==> src/rtl/crc8_arbiter.sv <==
// Round-robin arbiter that shares one bit-serial CRC-8 engine among N_REQ clients.
// Define CRC8_ARB_TIMEOUT_EN to add a WAIT-state watchdog that aborts a hung engine.
module crc8_arbiter #(
   parameter int         N_REQ          = 4,
   parameter logic [7:0] INIT_VAL       = 8'h00,
   parameter int         TIMEOUT_CYCLES = 64
) (
   input  logic                clk_i,
   input  logic                rst_ni,
   input  logic [N_REQ-1:0]    req_i,
   input  logic [16*N_REQ-1:0] data_i,
   output logic [N_REQ-1:0]    gnt_o,
   output logic [N_REQ-1:0]    done_o,
   output logic [7:0]          crc_o,
   output logic                err_o,
   output logic                busy_o,
   output logic                eng_rst_o,
   output logic [7:0]          eng_init_o,
   output logic [15:0]         eng_val_o,
   output logic                eng_start_o,
   input  logic                eng_busy_i,
   input  logic [7:0]          eng_result_i
);

   localparam int IDX_W = (N_REQ > 1) ? $clog2(N_REQ) : 1;

   if (N_REQ < 2 || N_REQ > 8 || TIMEOUT_CYCLES < 1 || TIMEOUT_CYCLES > 255) begin : g_param_check
      $error("crc8_arbiter: N_REQ or TIMEOUT_CYCLES out of range");
   end

   typedef enum logic [2:0] {
      S_IDLE,
      S_LOAD,
      S_START,
      S_WAIT,
      S_DONE
   } state_t;

   state_t           state_q;
   logic [N_REQ-1:0] gnt_q;
   logic [N_REQ-1:0] done_q;
   logic [IDX_W-1:0] rr_q;
   logic [7:0]       crc_q;
   logic [15:0]      val_q;
   logic             eng_rst_q;
   logic             eng_start_q;
   logic             seen_busy_q;
`ifdef CRC8_ARB_TIMEOUT_EN
   localparam logic [7:0] TIMEOUT_LIMIT = 8'(TIMEOUT_CYCLES - 1);
   logic [7:0]       timer_q;
   logic             err_q;
`endif

   logic [IDX_W-1:0] cand_c;
   logic             win_found_d;
   logic [IDX_W-1:0] win_idx_d;
   logic [15:0]      win_word_d;
   logic [N_REQ-1:0] win_gnt_d;

   // Scan clients starting just after the last winner, wrapping, so the last winner ranks lowest.
   always_comb begin
      // NOTE: every output of this block gets a default first so no path leaves it unassigned (no latch).
      cand_c      = '0;
      win_found_d = 1'b0;
      win_idx_d   = rr_q;
      win_word_d  = '0;
      win_gnt_d   = '0;
      for (int off = 1; off <= N_REQ; off++) begin
         cand_c = IDX_W'((int'(rr_q) + off) % N_REQ);
         if (!win_found_d && req_i[cand_c]) begin
            win_found_d       = 1'b1;
            win_idx_d         = cand_c;
            win_word_d        = data_i[{cand_c, 4'b0000} +: 16];
            win_gnt_d[cand_c] = 1'b1;
         end
      end
   end

   always_ff @(posedge clk_i or negedge rst_ni) begin
      if (!rst_ni) begin
         state_q     <= S_IDLE;
         gnt_q       <= '0;
         done_q      <= '0;
         rr_q        <= IDX_W'(N_REQ - 1);
         crc_q       <= '0;
         val_q       <= '0;
         eng_rst_q   <= 1'b0;
         eng_start_q <= 1'b0;
         seen_busy_q <= 1'b0;
`ifdef CRC8_ARB_TIMEOUT_EN
         timer_q     <= '0;
         err_q       <= 1'b0;
`endif
      end else begin
         // NOTE: state is updated with non-blocking assignments so every register samples pre-edge values.
         done_q      <= '0;
         eng_rst_q   <= 1'b0;
         eng_start_q <= 1'b0;
         unique case (state_q)
            S_IDLE: begin
               if (win_found_d) begin
                  gnt_q     <= win_gnt_d;
                  val_q     <= win_word_d;
                  rr_q      <= win_idx_d;
                  eng_rst_q <= 1'b1;
                  state_q   <= S_LOAD;
               end
            end
            S_LOAD: begin
               eng_start_q <= 1'b1;
               state_q     <= S_START;
            end
            S_START: begin
               seen_busy_q <= 1'b0;
`ifdef CRC8_ARB_TIMEOUT_EN
               timer_q     <= '0;
`endif
               state_q     <= S_WAIT;
            end
            S_WAIT: begin
               // The engine may take a cycle to raise busy; only a busy-then-idle sequence means done.
               if (eng_busy_i) seen_busy_q <= 1'b1;
               if (!eng_busy_i && seen_busy_q) begin
                  done_q  <= gnt_q;
                  crc_q   <= eng_result_i;
`ifdef CRC8_ARB_TIMEOUT_EN
                  err_q   <= 1'b0;
`endif
                  state_q <= S_DONE;
               end
`ifdef CRC8_ARB_TIMEOUT_EN
               else if (timer_q == TIMEOUT_LIMIT) begin
                  done_q    <= gnt_q;
                  crc_q     <= '0;
                  err_q     <= 1'b1;
                  eng_rst_q <= 1'b1;
                  state_q   <= S_DONE;
               end else begin
                  timer_q <= timer_q + 8'd1;
               end
`endif
            end
            S_DONE: begin
               gnt_q   <= '0;
               state_q <= S_IDLE;
            end
            default: state_q <= S_IDLE;
         endcase
      end
   end

   assign gnt_o       = gnt_q;
   assign done_o      = done_q;
   assign crc_o       = crc_q;
   assign busy_o      = (state_q != S_IDLE);
   assign eng_rst_o   = eng_rst_q;
   assign eng_init_o  = INIT_VAL;
   assign eng_val_o   = val_q;
   assign eng_start_o = eng_start_q;
`ifdef CRC8_ARB_TIMEOUT_EN
   assign err_o       = err_q;
`else
   assign err_o       = 1'b0;
`endif

endmodule

==> config.mk <==
export PLATFORM = ihp-sg13g2
export DESIGN_NAME = crc8_arbiter
export DESIGN_NICKNAME = d
export VERILOG_FILES = /design/src/rtl/crc8_arbiter.sv
export SDC_FILE = /design/constraint.sdc
export NUM_CORES = 1
export LEC_CHECK = 0
export ABC_AREA = 0
export BUFFER_PORTS_ARGS = -buffer_cell sg13g2_buf_2
export CAP_MARGIN = 30
export CELL_PAD_IN_SITES_DETAIL_PLACEMENT = 0
export CELL_PAD_IN_SITES_GLOBAL_PLACEMENT = 1
export CORE_ASPECT_RATIO = 2
export CORE_MARGIN = 17
export CORE_UTILIZATION = 30
export CTS_CLUSTER_SIZE = 4
export DETAILED_ROUTE_END_ITERATION = 10
export PLACE_DENSITY_LB_ADDON = 0.1
export SLEW_MARGIN = 15
export SYNTH_ARGS = -nofsm -noshare
export SYNTH_HDL_FRONTEND = slang
export SYNTH_SLANG_ARGS = --single-unit
==> constraint.sdc <==
create_clock -name clk_i -period 1.5 [get_ports clk_i]
set_input_delay 0 -clock clk_i [delete_from_list [all_inputs] [get_ports clk_i]]
set_output_delay 0 -clock clk_i [all_outputs]
set_load 0.02 [all_outputs]
-- Word-level counts from Yosys, hierarchy flattened
Index checks and enable logic that the tools add are counted.
- register bits: 40
- input bits: 79
- output and inout port bits: 44
- word-level logic and storage cells: 102
- add/subtract/negate cells: 4
- magnitude comparators: 8
- equal/unequal tests: 7
- shifts and indexed selects: 4
- multiplexer cells: 44
- bitwise gates (word level): 3
- reductions and logical operators: 23
- operator list (kind ; count):
    $shiftx A64 B7 Y16 ; 4
    $mux W16 ; 4
    $mux W4 ; 7
    $mux W1 ; 16
    $lt A2 B3 Y1 const B ; 4
    $or A4 B4 Y4 ; 3
    $pmux W3 S4 ; 1
    $reduce_and A2 Y1 ; 5
    $bmux W1 S2 ; 4
    $demux W1 S2 ; 4
    $ge A2 B1 Y1 const B ; 4
    $logic_and A1 B1 Y1 ; 8
    $mux W2 ; 4
    $pmux W4 S2 ; 1
    $eq A3 B2 Y1 const B ; 2
    $mux W3 ; 2
    $ne A2 B2 Y1 const B ; 3
    $add A2 B1 Y2 const B ; 2
    $add A2 B2 Y2 const B ; 2
    $logic_not A1 Y1 ; 4
    $reduce_bool A2 Y1 ; 2
    $reduce_bool A4 Y1 ; 1
    $eq A3 B1 Y1 const B ; 1
    $eq A3 B3 Y1 const B ; 1
    4 further kinds ; 4

-- Depth between registers and ports, before layout
Gate-level depths: netlist (run 1).
- word-level depth: 15
- depth in mapped cells: 9
- mapped depth without buffers: 5

-- Least setup slack after synthesis (run 1)
Ideal clock, no wire load.
- path type: flip-flop to flip-flop
- start point: register rr_q[0]
- end point: register val_q[2] (netlist: eng_val_o[2])
- library setup time: 0.130 ns
- arrival time: 0.965 ns
- required time: 1.370 ns
- setup slack: 0.405 ns
- stages on the path, launching flop included: 7
- path buffers: 3
- period minus slack after synthesis: 1.095 ns
- path through: dfrbpq_1 > buf_8 > buf_8 > buf_1 > mux2_2 > a221oi_1 > a22oi_1
- longest elaborated chain between the ends: 14
- elaborated cells on any way between the ends: 31
- classes of those cells: 4 x add/sub; 4 x shift; 16 x mux; 7 x reduce/logical
- RTL lines (element ; line ; text):
    from (decl) ; 42 ; logic [IDX_W-1:0] rr_q;
    from (signal assigned) ; 84 ; rr_q <= IDX_W'(N_REQ - 1);
    from (signal assigned) ; 104 ; rr_q <= win_idx_d;
    $add A2 B1 Y2 ; 69 ; cand_c = IDX_W'((int'(rr_q) + off) % N_REQ);
    $bmux W1 S2 ; 70 ; if (!win_found_d && req_i[cand_c]) begin
    $mux W1 (implied by the code) ; 70 ;
    $mux W1 ; 70 ;
    $logic_not A1 Y1 ; 70 ;
    $logic_and A1 B1 Y1 ; 70 ;
    $mux W1 ; 70 ;
    $logic_not A1 Y1 ; 70 ;
    $logic_and A1 B1 Y1 ; 70 ;
    $mux W1 ; 70 ;
    $logic_not A1 Y1 ; 70 ;
    $logic_and A1 B1 Y1 ; 70 ;
    $mux W1 ; 70 ;
    $reduce_and A2 Y1 (no source line) ; -- ;
    to (signal assigned) ; 103 ; val_q <= win_word_d;
    to (decl) ; 44 ; logic [15:0] val_q;
Parallel ways exist; a longest one is shown, timed or not. The select of a mux whose other input is x is not followed.
A chain may end at the register's enable or synchronous reset.

-- Worst setup path in the final report (run 1)
- start point: register rr_q[1]
- end point: register val_q[0] (netlist: eng_val_o[0])
Same word-level chain as after synthesis.

==> reports/metrics.csv, run 1 <==
stage;metric;value;unit
clocking;ctsLongestPathBuffers;2;
final_layout;post_route_cells_drive_above_1_share;0.338;
job;cap_viol_max_count;0;
clocking;cts_root_buffer;sg13g2_buf_8;
synthesis;yosys_reg_bits;40;
clocking;cts_tree;built;
final_layout;layout.cells.most_common;sg13g2_buf_2;
drt;wl_per_cell;32.7;um
floorplanning;initial_core_util;0.311;
min_path;hold_start;eng_result_i[6];
worst_setup_path;reg2reg_to;eng_val_o[0];
synthesis;synth-warning-count;1;
final_layout;layout.cells.most_common_list;sg13g2_buf_2, sg13g2_a221oi_1, sg13g2_buf_1;
global_routing;maximum_number_of_pins_on_one_net_before_global_route_repair;9;
worst_setup_path;worstSetupPathType;register to register;
clocking;cts_bufs_inserted;9;
worst_setup_path;timing.reg2reg.worst_path_depth;6;
global_routing;grt_usage;0.0693;
worst_setup_path;timing.critical_path.fanout_max;8;
synthesis;synthesis.instances;316;
drt;route.detailed.drc;0;
sta;timing.slew.headroom;0.895;
synthesis;avgSynthCellArea;17.2;um^2
floorplanning;tapcell.inserted;0;
floorplanning;die_w;129;um
floorplanning;fp.dieH;224;um
sta;worstMarginPinSlew;0.264;ns
drt;residual_antenna_violating_net_count_after_detailed_routing;0;
power_and_ir_drop;fin_total_pwr;5.32;mW
worst_setup_path;worst-endpoint-arrival;1.38;ns
clocking;htreeDepth;3;
final_layout;fin_nets;539;
final_layout;stdcell_count;458;
placement;place_congestion;0.533;
placement;dp.cells;445;
final_layout;area_growth_syn_to_layout;20.0;%
sta;timing_hold_violations_final;0;
drt;drt_pre_antenna_iters;4;
synthesis;ys_seq_area_frac;0.360;
global_routing;globalRoute.totalOverflow;0;
power_and_ir_drop;p_leak;715;nW
worst_setup_path;cp-end-kind;register;
clocking;quantity_of_gates_resized_following_cts;0;
power_and_ir_drop;ir_drop;5.61;mV
clocking;worstSkewPairLatency;0.17;ns
sta;drv_fanout;0;
sta;finalSetupViolations;0;
sta;total_neg_setup_slack;0;ns
drt;route.vias.total;2869;
sta;post-route-min-period;1.35;ns
sta;final_layout_worst_hold_slack;0.0190;ns
min_path;hold_path_depth;2;
drt;wl;15000;um
floorplanning;ioPinCount;123;
floorplanning;die_area;29000;um^2
clocking;cts.sinks;40;
synthesis;synth_top_flop_cell;sg13g2_dfrbpq_1;
worst_setup_path;worst-endpoint-required;1.54;ns
worst_setup_path;worstSetupStartpointType;register;
synthesis;syn-cell-area;5440;um^2
drt;post_drt_via_cell_ratio;6.26;
sta;slew_violations;0;
global_routing;initial_antenna_violation_count;0;
min_path;hold_path_end;crc_o[6];
sta;final_min_period_over_clock_period;0.898;
worst_setup_path;crit-reg2reg-launch;rr_q[1];
placement;post-place-ws;0.142;ns
final_layout;antenna_fix_cells;0;
sta;clock.fmax;0.743;GHz
clocking;clk_pin_slew_worst_paths;0.03;ns
floorplanning;placement_rows;49;
power_and_ir_drop;power.density_cell_area;815;nW/um^2
worst_setup_path;ff2ff_setup_slack;0.15;ns
sta;final_critical_path_setup_slack;0.154;ns
placement;dp.final_hpwl;12600;um
min_path;hp-class;primary input to register;
drt;drt_first_iter_violations;143;
placement;placement.io_buffers;113;
run_status;run_status;finished, final reports clean;
synthesis;count_of_distinct_cell_types_in_the_synthesized_netlist;35;
global_routing;grt_pass1_wl;21900;um
floorplanning;coreArea;17500;um^2
sta;rsz0062_at_grt;no;
sta;fin_skew;0.00254;ns
global_routing;first_global_vias;3108;
## cell families (layout without fill, tap and decap cells)
family,after synthesis,in the layout,share of synthesized area
muxes,40,40,0.143
xor gates and xnor gates,1,1,0.00267
DFF,40,40,0.360
buffers and inverters,64,198,0.143
AOI/OAI and AO/OA,97,97,0.219
other,1,9,0.00133
and+or+nand+nor,73,73,0.130
## flip-flops by register name, indices dropped and copies added (netlist names)
name         cells
eng_rst_o        1
seen_busy_q      1
crc_o            8
done_o           4
eng_val_o       16
state_q          3
rr_q             2
gnt_o            4
eng_start_o      1
## through the flow
stage,utilization,cell area [um^2]
CTS,0.371,6500
detailed placement,0.357,6250
finish,0.373,6530
floorplan,-,5500
global placement,0.357,6250
global route,0.373,6530
## layout make-up
class	instances	area [um^2]
timing repair buffer	164	1460
tie	9	65.3
multi-input combinational	211	2690
sequential	40	1960
clock buffer	9	212
fill	1173	11000
inverter	25	140
## report_power, final
group	switching, mW	internal [mW]
logic	1.26	1.11
registers	0.183	2.04
clock network	0.291	0.440
## how the worst max path moves through the flow
stage | startpoint | endpoint | slack [ns] | cells past startpoint
5_1_grt | rr_q[0] | eng_val_o[0] | 0.01 | 6
2_1_floorplan | rr_q[0] | eng_val_o[2] | 0.41 | 6
6_report | rr_q[1] | eng_val_o[0] | 0.15 | 6
4_1_cts | rr_q[0] | eng_val_o[6] | 0.14 | 5
3_3_place_gp | rr_q[1] | eng_val_o[0] | 0.16 | 6
3_5_place_dp | rr_q[0] | eng_val_o[6] | 0.14 | 5
## cell usage after synthesis (6+ instances only)
| library cell | n | area share |
|---|---|---|
| sg13g2_a21oi_1 | 12 | 0.020 |
| sg13g2_a221oi_1 | 50 | 0.13 |
| sg13g2_a22oi_1 | 19 | 0.038 |
| sg13g2_and2_1 | 7 | 0.012 |
| sg13g2_buf_1 | 13 | 0.017 |
| sg13g2_buf_8 | 18 | 0.078 |
| sg13g2_dfrbpq_1 | 40 | 0.36 |
| sg13g2_inv_1 | 23 | 0.023 |
| sg13g2_mux2_1 | 20 | 0.067 |
| sg13g2_mux2_2 | 19 | 0.070 |
| sg13g2_nand2_1 | 10 | 0.013 |
| sg13g2_nor2_1 | 6 | 0.0080 |
| sg13g2_nor3_1 | 6 | 0.010 |
| sg13g2_o21ai_1 | 15 | 0.025 |
| sg13g2_or2_1 | 19 | 0.032 |
## critical path: stages (launching register included)
cell and delay [ns]:
sg13g2_dfrbpq_1 0.23, sg13g2_inv_2 0.12, sg13g2_a21oi_1 0.13, sg13g2_or3_1 0.27, sg13g2_buf_1 0.15, sg13g2_a221oi_1 0.22
sg13g2_a22oi_1 0.09
## routing by layer
| metal | vias to the layer above | GRT usage | wire length (um) |
|---|---|---|---|
| Metal5 | - | 0 | 0 |
| Metal4 | 0 | 0 | 109 |
| Metal3 | 27 | 0.102 | 6340 |
| Metal2 | 1346 | 0.182 | 8520 |
| Metal1 | 1496 | - | - |
## repair_timing
item / CTS / global route
hold buffers: 2 / 2
setup buffers: 0 / 0
hold endpoints to repair: 2 / 2
Note: power is estimated with default switching activity, not from simulation.
==> run 2, diff against run 1 <==
--- a/config.mk
+++ b/config.mk
@@ -11,7 +11,6 @@
 export CELL_PAD_IN_SITES_DETAIL_PLACEMENT = 0
 export CELL_PAD_IN_SITES_GLOBAL_PLACEMENT = 1
 export CORE_ASPECT_RATIO = 2
-export CORE_MARGIN = 17
 export CORE_UTILIZATION = 30
 export CTS_CLUSTER_SIZE = 4
 export DETAILED_ROUTE_END_ITERATION = 10
==> reports/metrics.csv, run 2 (synthesis results as in run 1) <==
stage;metric;value;unit
floorplanning;ioPinCount;123;
floorplanning;placement_rows;50;
global_routing;first_global_vias;3074;
min_path;hold_path_depth;2;
clocking;cts_bufs_inserted;9;
final_layout;finalInstanceArea;6530;um^2
placement;post_dp_cell_area;6230;um^2
drt;metal3RoutedLength;6520;um
final_layout;layout.cells.most_common;sg13g2_buf_2;
floorplanning;die_area;29400;um^2
placement;place_congestion;0.564;
worst_setup_path;timing.critical_path.fanout_max;8;
placement;placement.io_buffers;113;
clocking;ctsLongestPathBuffers;2;
run_status;run_status;finished, final reports clean;
final_layout;post_route_cells_drive_above_1_share;0.344;
worst_setup_path;cp_cell_sequence;buf_2 > and4_1 > buf_1 > a221oi_1 > or2_1 > a22oi_1;
sta;final_min_period_over_clock_period;0.906;
sta;finalSetupViolations;0;
clocking;cts_root_buffer;sg13g2_buf_8;
worst_setup_path;cp-end-kind;register;
drt;wl;15300;um
sta;clock.fmax;0.736;GHz
worst_setup_path;path_depth;6;
floorplanning;fp.dieH;225;um
sta;post-route-min-period;1.36;ns
placement;dp.final_hpwl;12700;um
drt;residual_antenna_violating_net_count_after_detailed_routing;0;
sta;timing_hold_violations_final;0;
worst_setup_path;critPathTopFamily;simple AND/OR/NAND/NOR gates;
final_layout;layout.cells.most_common_list;sg13g2_buf_2, sg13g2_a221oi_1, sg13g2_dfrbpq_1;
final_layout;antenna_fix_cells;0;
worst_setup_path;timing.reg2reg.worst_path_depth;6;
floorplanning;initial_core_util;0.304;
sta;final_layout_worst_hold_slack;0.0191;ns
power_and_ir_drop;ir_drop;5.07;mV
worst_setup_path;critical-path-max-stage-delay;0.27;ns
final_layout;largest_reg_flops;16;
drt;post_drt_via_cell_ratio;6.34;
drt;drt_first_iter_violations;198;
clocking;cts.sinks;40;
global_routing;maximum_number_of_pins_on_one_net_before_global_route_repair;9;
final_layout;fillCellCount;1208;
clocking;worstSkewPairLatency;0.17;ns
worst_setup_path;worstSetupStartpointType;register;
drt;metal2_wire_length;8340;um
sta;slew_violations;0;
global_routing;globalRoute.totalOverflow;0;
drt;drt_pre_antenna_iters;4;
worst_setup_path;worst-endpoint-arrival;1.40;ns
global_routing;grt_usage;0.0713;
job;cap_viol_max_count;0;
floorplanning;tapcell.inserted;0;
power_and_ir_drop;power.density_cell_area;814;nW/um^2
drt;wl_per_cell;33.5;um
sta;total_neg_setup_slack;0;ns
clocking;clk_pin_slew_worst_paths;0.03;ns
final_layout;fin_nets;537;
clocking;cts_tree;built;
floorplanning;coreArea;17900;um^2
global_routing;grt_pass1_wl;22500;um
drt;route.vias.total;2891;
drt;wl_metal4;387;um
worst_setup_path;worst_path_max_delay_cell;sg13g2_and4_1;
worst_setup_path;critical_path_buf_inv_count;2;
final_layout;area_growth_syn_to_layout;20.0;%
sta;timing.slew.headroom;0.880;
power_and_ir_drop;p_leak;737;nW
drt;route.detailed.drc;0;
floorplanning;die_w;130;um
min_path;hp-class;primary input to register;
worst_setup_path;worstSetupPathType;register to register;
power_and_ir_drop;fin_total_pwr;5.31;mW
sta;worstMarginPinSlew;0.301;ns
sta;fin_skew;0.00200;ns
worst_setup_path;worst-endpoint-required;1.54;ns
sta;rsz0062_at_grt;no;
clocking;htreeDepth;3;
global_routing;initial_antenna_violation_count;0;
sta;drv_fanout;0;
## run 2: changes by cell type in the layout (fill, tap and decap cells not counted), sizes merged
| cell | delta |
|---|---|
| dlygate4sd3 | +1 |
| buf | -3 |
## run 2: area by class of cell
| class | instances | area, um^2 | share of cell area |
|---|---|---|---|
| multi-input cells | 211 | 2690 | 0.413 |
| clock buffers | 9 | 212 | 0.0325 |
| repair buffers | 162 | 1460 | 0.223 |
| inverters | 25 | 140 | 0.0214 |
| tie cells | 9 | 65.3 | 0.0100 |
| flip-flops and latches | 40 | 1960 | 0.300 |
## run 2: power by group
group	total (mW)	switching [mW]	internal (mW)
clock network	0.723	0.282	0.440
logic	2.36	1.25	1.11
registers	2.22	0.181	2.04
total	5.31	1.72	3.59
## run 2: path summary, 6_finish.rpt
path / startpoint / end / slack [ns]
setup / recovery: rr_q[0] / eng_val_o[6] / 0.14
hold / removal: eng_result_i[5] / crc_o[5] / 0.02
setup reg to reg: rr_q[0] / eng_val_o[6] / 0.14
hold reg to reg: seen_busy_q / seen_busy_q / 0.28
max in group asynchronous: rst_ni / seen_busy_q / 1.03
min in group asynchronous: rst_ni / eng_val_o[3] / 0.08
## run 2: what timing repair did
item | in CTS | in global routing
endpoints found under the hold margin | 3 | 2
setup buffers | 0 | 0
hold buffers | 3 | 2
gates resized for setup | 0 | 0
## run 2: routing by layer
layer | vias to the layer above | global-route usage | part of all wire
Metal1 | 1491 | - | -
Metal2 | 1344 | 0.191 | 0.55
Metal3 | 54 | 0.105 | 0.43
Metal4 | 2 | 0 | 0.025
Metal5 | - | 0 | 0.00013
## run 2: stage by stage
stage	utilization	setup WS (ns)	cells
6_report	0.365	0.141	456
5_1_grt	0.365	0.0331	456
4_1_cts	0.363	0.135	454
3_5_place_dp	0.349	0.138	442
3_3_place_gp	0.349	0.194	442
2_1_floorplan	-	0.405	324
==> run 3, diff against run 2 <==
--- a/config.mk
+++ b/config.mk
@@ -9,9 +9,9 @@
 export BUFFER_PORTS_ARGS = -buffer_cell sg13g2_buf_2
 export CAP_MARGIN = 30
 export CELL_PAD_IN_SITES_DETAIL_PLACEMENT = 0
-export CELL_PAD_IN_SITES_GLOBAL_PLACEMENT = 1
+export CELL_PAD_IN_SITES_GLOBAL_PLACEMENT = 2
 export CORE_ASPECT_RATIO = 2
-export CORE_UTILIZATION = 30
+export CORE_UTILIZATION = 33
 export CTS_CLUSTER_SIZE = 4
 export DETAILED_ROUTE_END_ITERATION = 10
 export PLACE_DENSITY_LB_ADDON = 0.1
==> reports/metrics.csv, run 3 (synthesis results as in run 1) <==
stage;metric;value;unit
global_routing;maximum_number_of_pins_on_one_net_before_global_route_repair;9;
sta;final_min_period_over_clock_period;0.887;
global_routing;gr-usage-metal2;0.217;
worst_setup_path;worst-endpoint-arrival;1.37;ns
sta;slew_violations;0;
power_and_ir_drop;ir_drop;3.06;mV
min_path;hp-class;primary input to register;
placement;dp.final_hpwl;12900;um
clocking;cts_bufs_inserted;9;
power_and_ir_drop;p_leak;621;nW
drt;wl;15200;um
placement;place_congestion;0.492;
clocking;ctsLongestPathBuffers;2;
final_layout;largest_reg_flops;16;
global_routing;grt_usage;0.0774;
global_routing;first_global_vias;3017;
clocking;cts.sinks;40;
clocking;clk_pin_slew_worst_paths;0.03;ns
final_layout;layout.cells.most_common_list;sg13g2_buf_2, sg13g2_a221oi_1, sg13g2_dfrbpq_1, sg13g2_buf_1, sg13g2_inv_1;
global_routing;initial_antenna_violation_count;0;
floorplanning;die_area;27200;um^2
final_layout;fin_nets;534;
final_layout;post_route_cells_drive_above_1_share;0.340;
sta;timing_hold_violations_final;0;
drt;drt_first_iter_violations;166;
sta;total_neg_setup_slack;0;ns
sta;finalSetupViolations;0;
floorplanning;tapcell.inserted;0;
sta;post-route-min-period;1.33;ns
clocking;quantity_of_gates_resized_following_cts;0;
clocking;cts_root_buffer;sg13g2_buf_8;
final_layout;layout.cells.most_common;sg13g2_buf_2;
drt;wl_per_cell;33.6;um
clocking;cts_tree;built;
run_status;run_status;finished, final reports clean;
placement;placement.io_buffers;113;
worst_setup_path;worstSetupPathType;register to register;
clocking;htreeDepth;3;
global_routing;grt_pass1_wl;22500;um
sta;drv_fanout;0;
global_routing;grt_use_metal3;0.106;
drt;post_drt_via_cell_ratio;6.26;
clocking;worstSkewPairLatency;0.17;ns
final_layout;area_growth_syn_to_layout;18.8;%
sta;clock.fmax;0.752;GHz
floorplanning;fp.dieH;217;um
floorplanning;coreArea;16000;um^2
worst_setup_path;cp-end-kind;register;
floorplanning;die_w;126;um
job;cap_viol_max_count;0;
floorplanning;placement_rows;47;
final_layout;final_util;0.403;
sta;fin_skew;0.00208;ns
drt;route.detailed.drc;0;
floorplanning;initial_core_util;0.339;
floorplanning;ioPinCount;123;
drt;residual_antenna_violating_net_count_after_detailed_routing;0;
final_layout;antenna_fix_cells;0;
global_routing;globalRoute.totalOverflow;0;
final_layout;fillCellCount;1067;
global_routing;groute.layer.metal4.usage;0;
sta;worstMarginPinSlew;0.318;ns
worst_setup_path;worst-endpoint-required;1.54;ns
power_and_ir_drop;power.density_cell_area;825;nW/um^2
global_routing;grt_most_used_layer;Metal2;
drt;drt_pre_antenna_iters;4;
sta;rsz0062_at_grt;no;
sta;timing.slew.headroom;0.873;
worst_setup_path;timing.critical_path.fanout_max;8;
worst_setup_path;worstSetupStartpointType;register;
drt;route.vias.total;2834;
-- run 3: cell count changes in the layout (fill, tap and decap cells not counted) --
cell	change
sg13g2_dlygate4sd3_1	-4
sg13g2_buf_2	-3
sg13g2_buf_1	+4
-- run 3: path summary, 6_finish.rpt --
check                                start             to  cells after the start  slack, ns
worst min register to register    gnt_o[0]      done_o[0]                      1       0.28
max in group asynchronous           rst_ni       crc_o[1]                      3       0.97
worst min-delay path            eng_busy_i    seen_busy_q                      3       0.02
worst max-delay path               rr_q[0]  eng_val_o[15]                      5       0.17
worst max register to register     rr_q[0]  eng_val_o[15]                      5       0.17
min in group asynchronous           rst_ni   eng_val_o[3]                      1       0.07
-- run 3: through the flow --
stage | std cells | instance area, um^2 | total power [mW] | hold slack, ns | setup slack, ns
final | 453 | 6460 | 5.33 | 0.0151 | 0.169
after global routing | 453 | 6460 | 5.66 | 0.00212 | 0.0807
after CTS | 452 | 6450 | 5.38 | 0.000264 | 0.158
after detailed placement | 443 | 6230 | 4.63 | 0.190 | 0.165
after global placement | 443 | 6230 | 4.61 | 0.188 | 0.202
after floorplan | 324 | 5500 | 4.10 | 0.0970 | 0.405
-- run 3: where the power goes --
group          internal (mW)  total [mW]  switching [mW]
Combinational           1.11        2.38            1.27
Sequential              2.04        2.22           0.181
Clock                  0.440       0.729           0.288
-- run 3: metal layers --
layer,vias to the layer above,wire length (um)
Metal4,0,280
Metal2,1292,8840
Metal3,58,6120
Metal5,-,0
Metal1,1484,-
-- run 3: worst max-delay path, cell delays in order (launching register included) --
cell	delay, ns
sg13g2_dfrbpq_1	0.24
sg13g2_buf_1	0.19
sg13g2_mux2_2	0.27
sg13g2_buf_1	0.18
sg13g2_a221oi_1	0.23
sg13g2_a22oi_1	0.08
-- run 3: cell type report --
cell class	instances	area [um^2]	area share
timing repair buffer	159	1390	0.215
sequential	40	1960	0.303
tie	9	65.3	0.0101
inverter	25	140	0.0216
multi-input combinational	211	2690	0.417
clock buffer	9	212	0.0328
-- run 3: timing repair --
| action | CTS | global route |
|---|---|---|
| hold buffers | 0 | 1 |
| setup buffers | 0 | 0 |
| hold endpoints to repair | 0 | 1 |
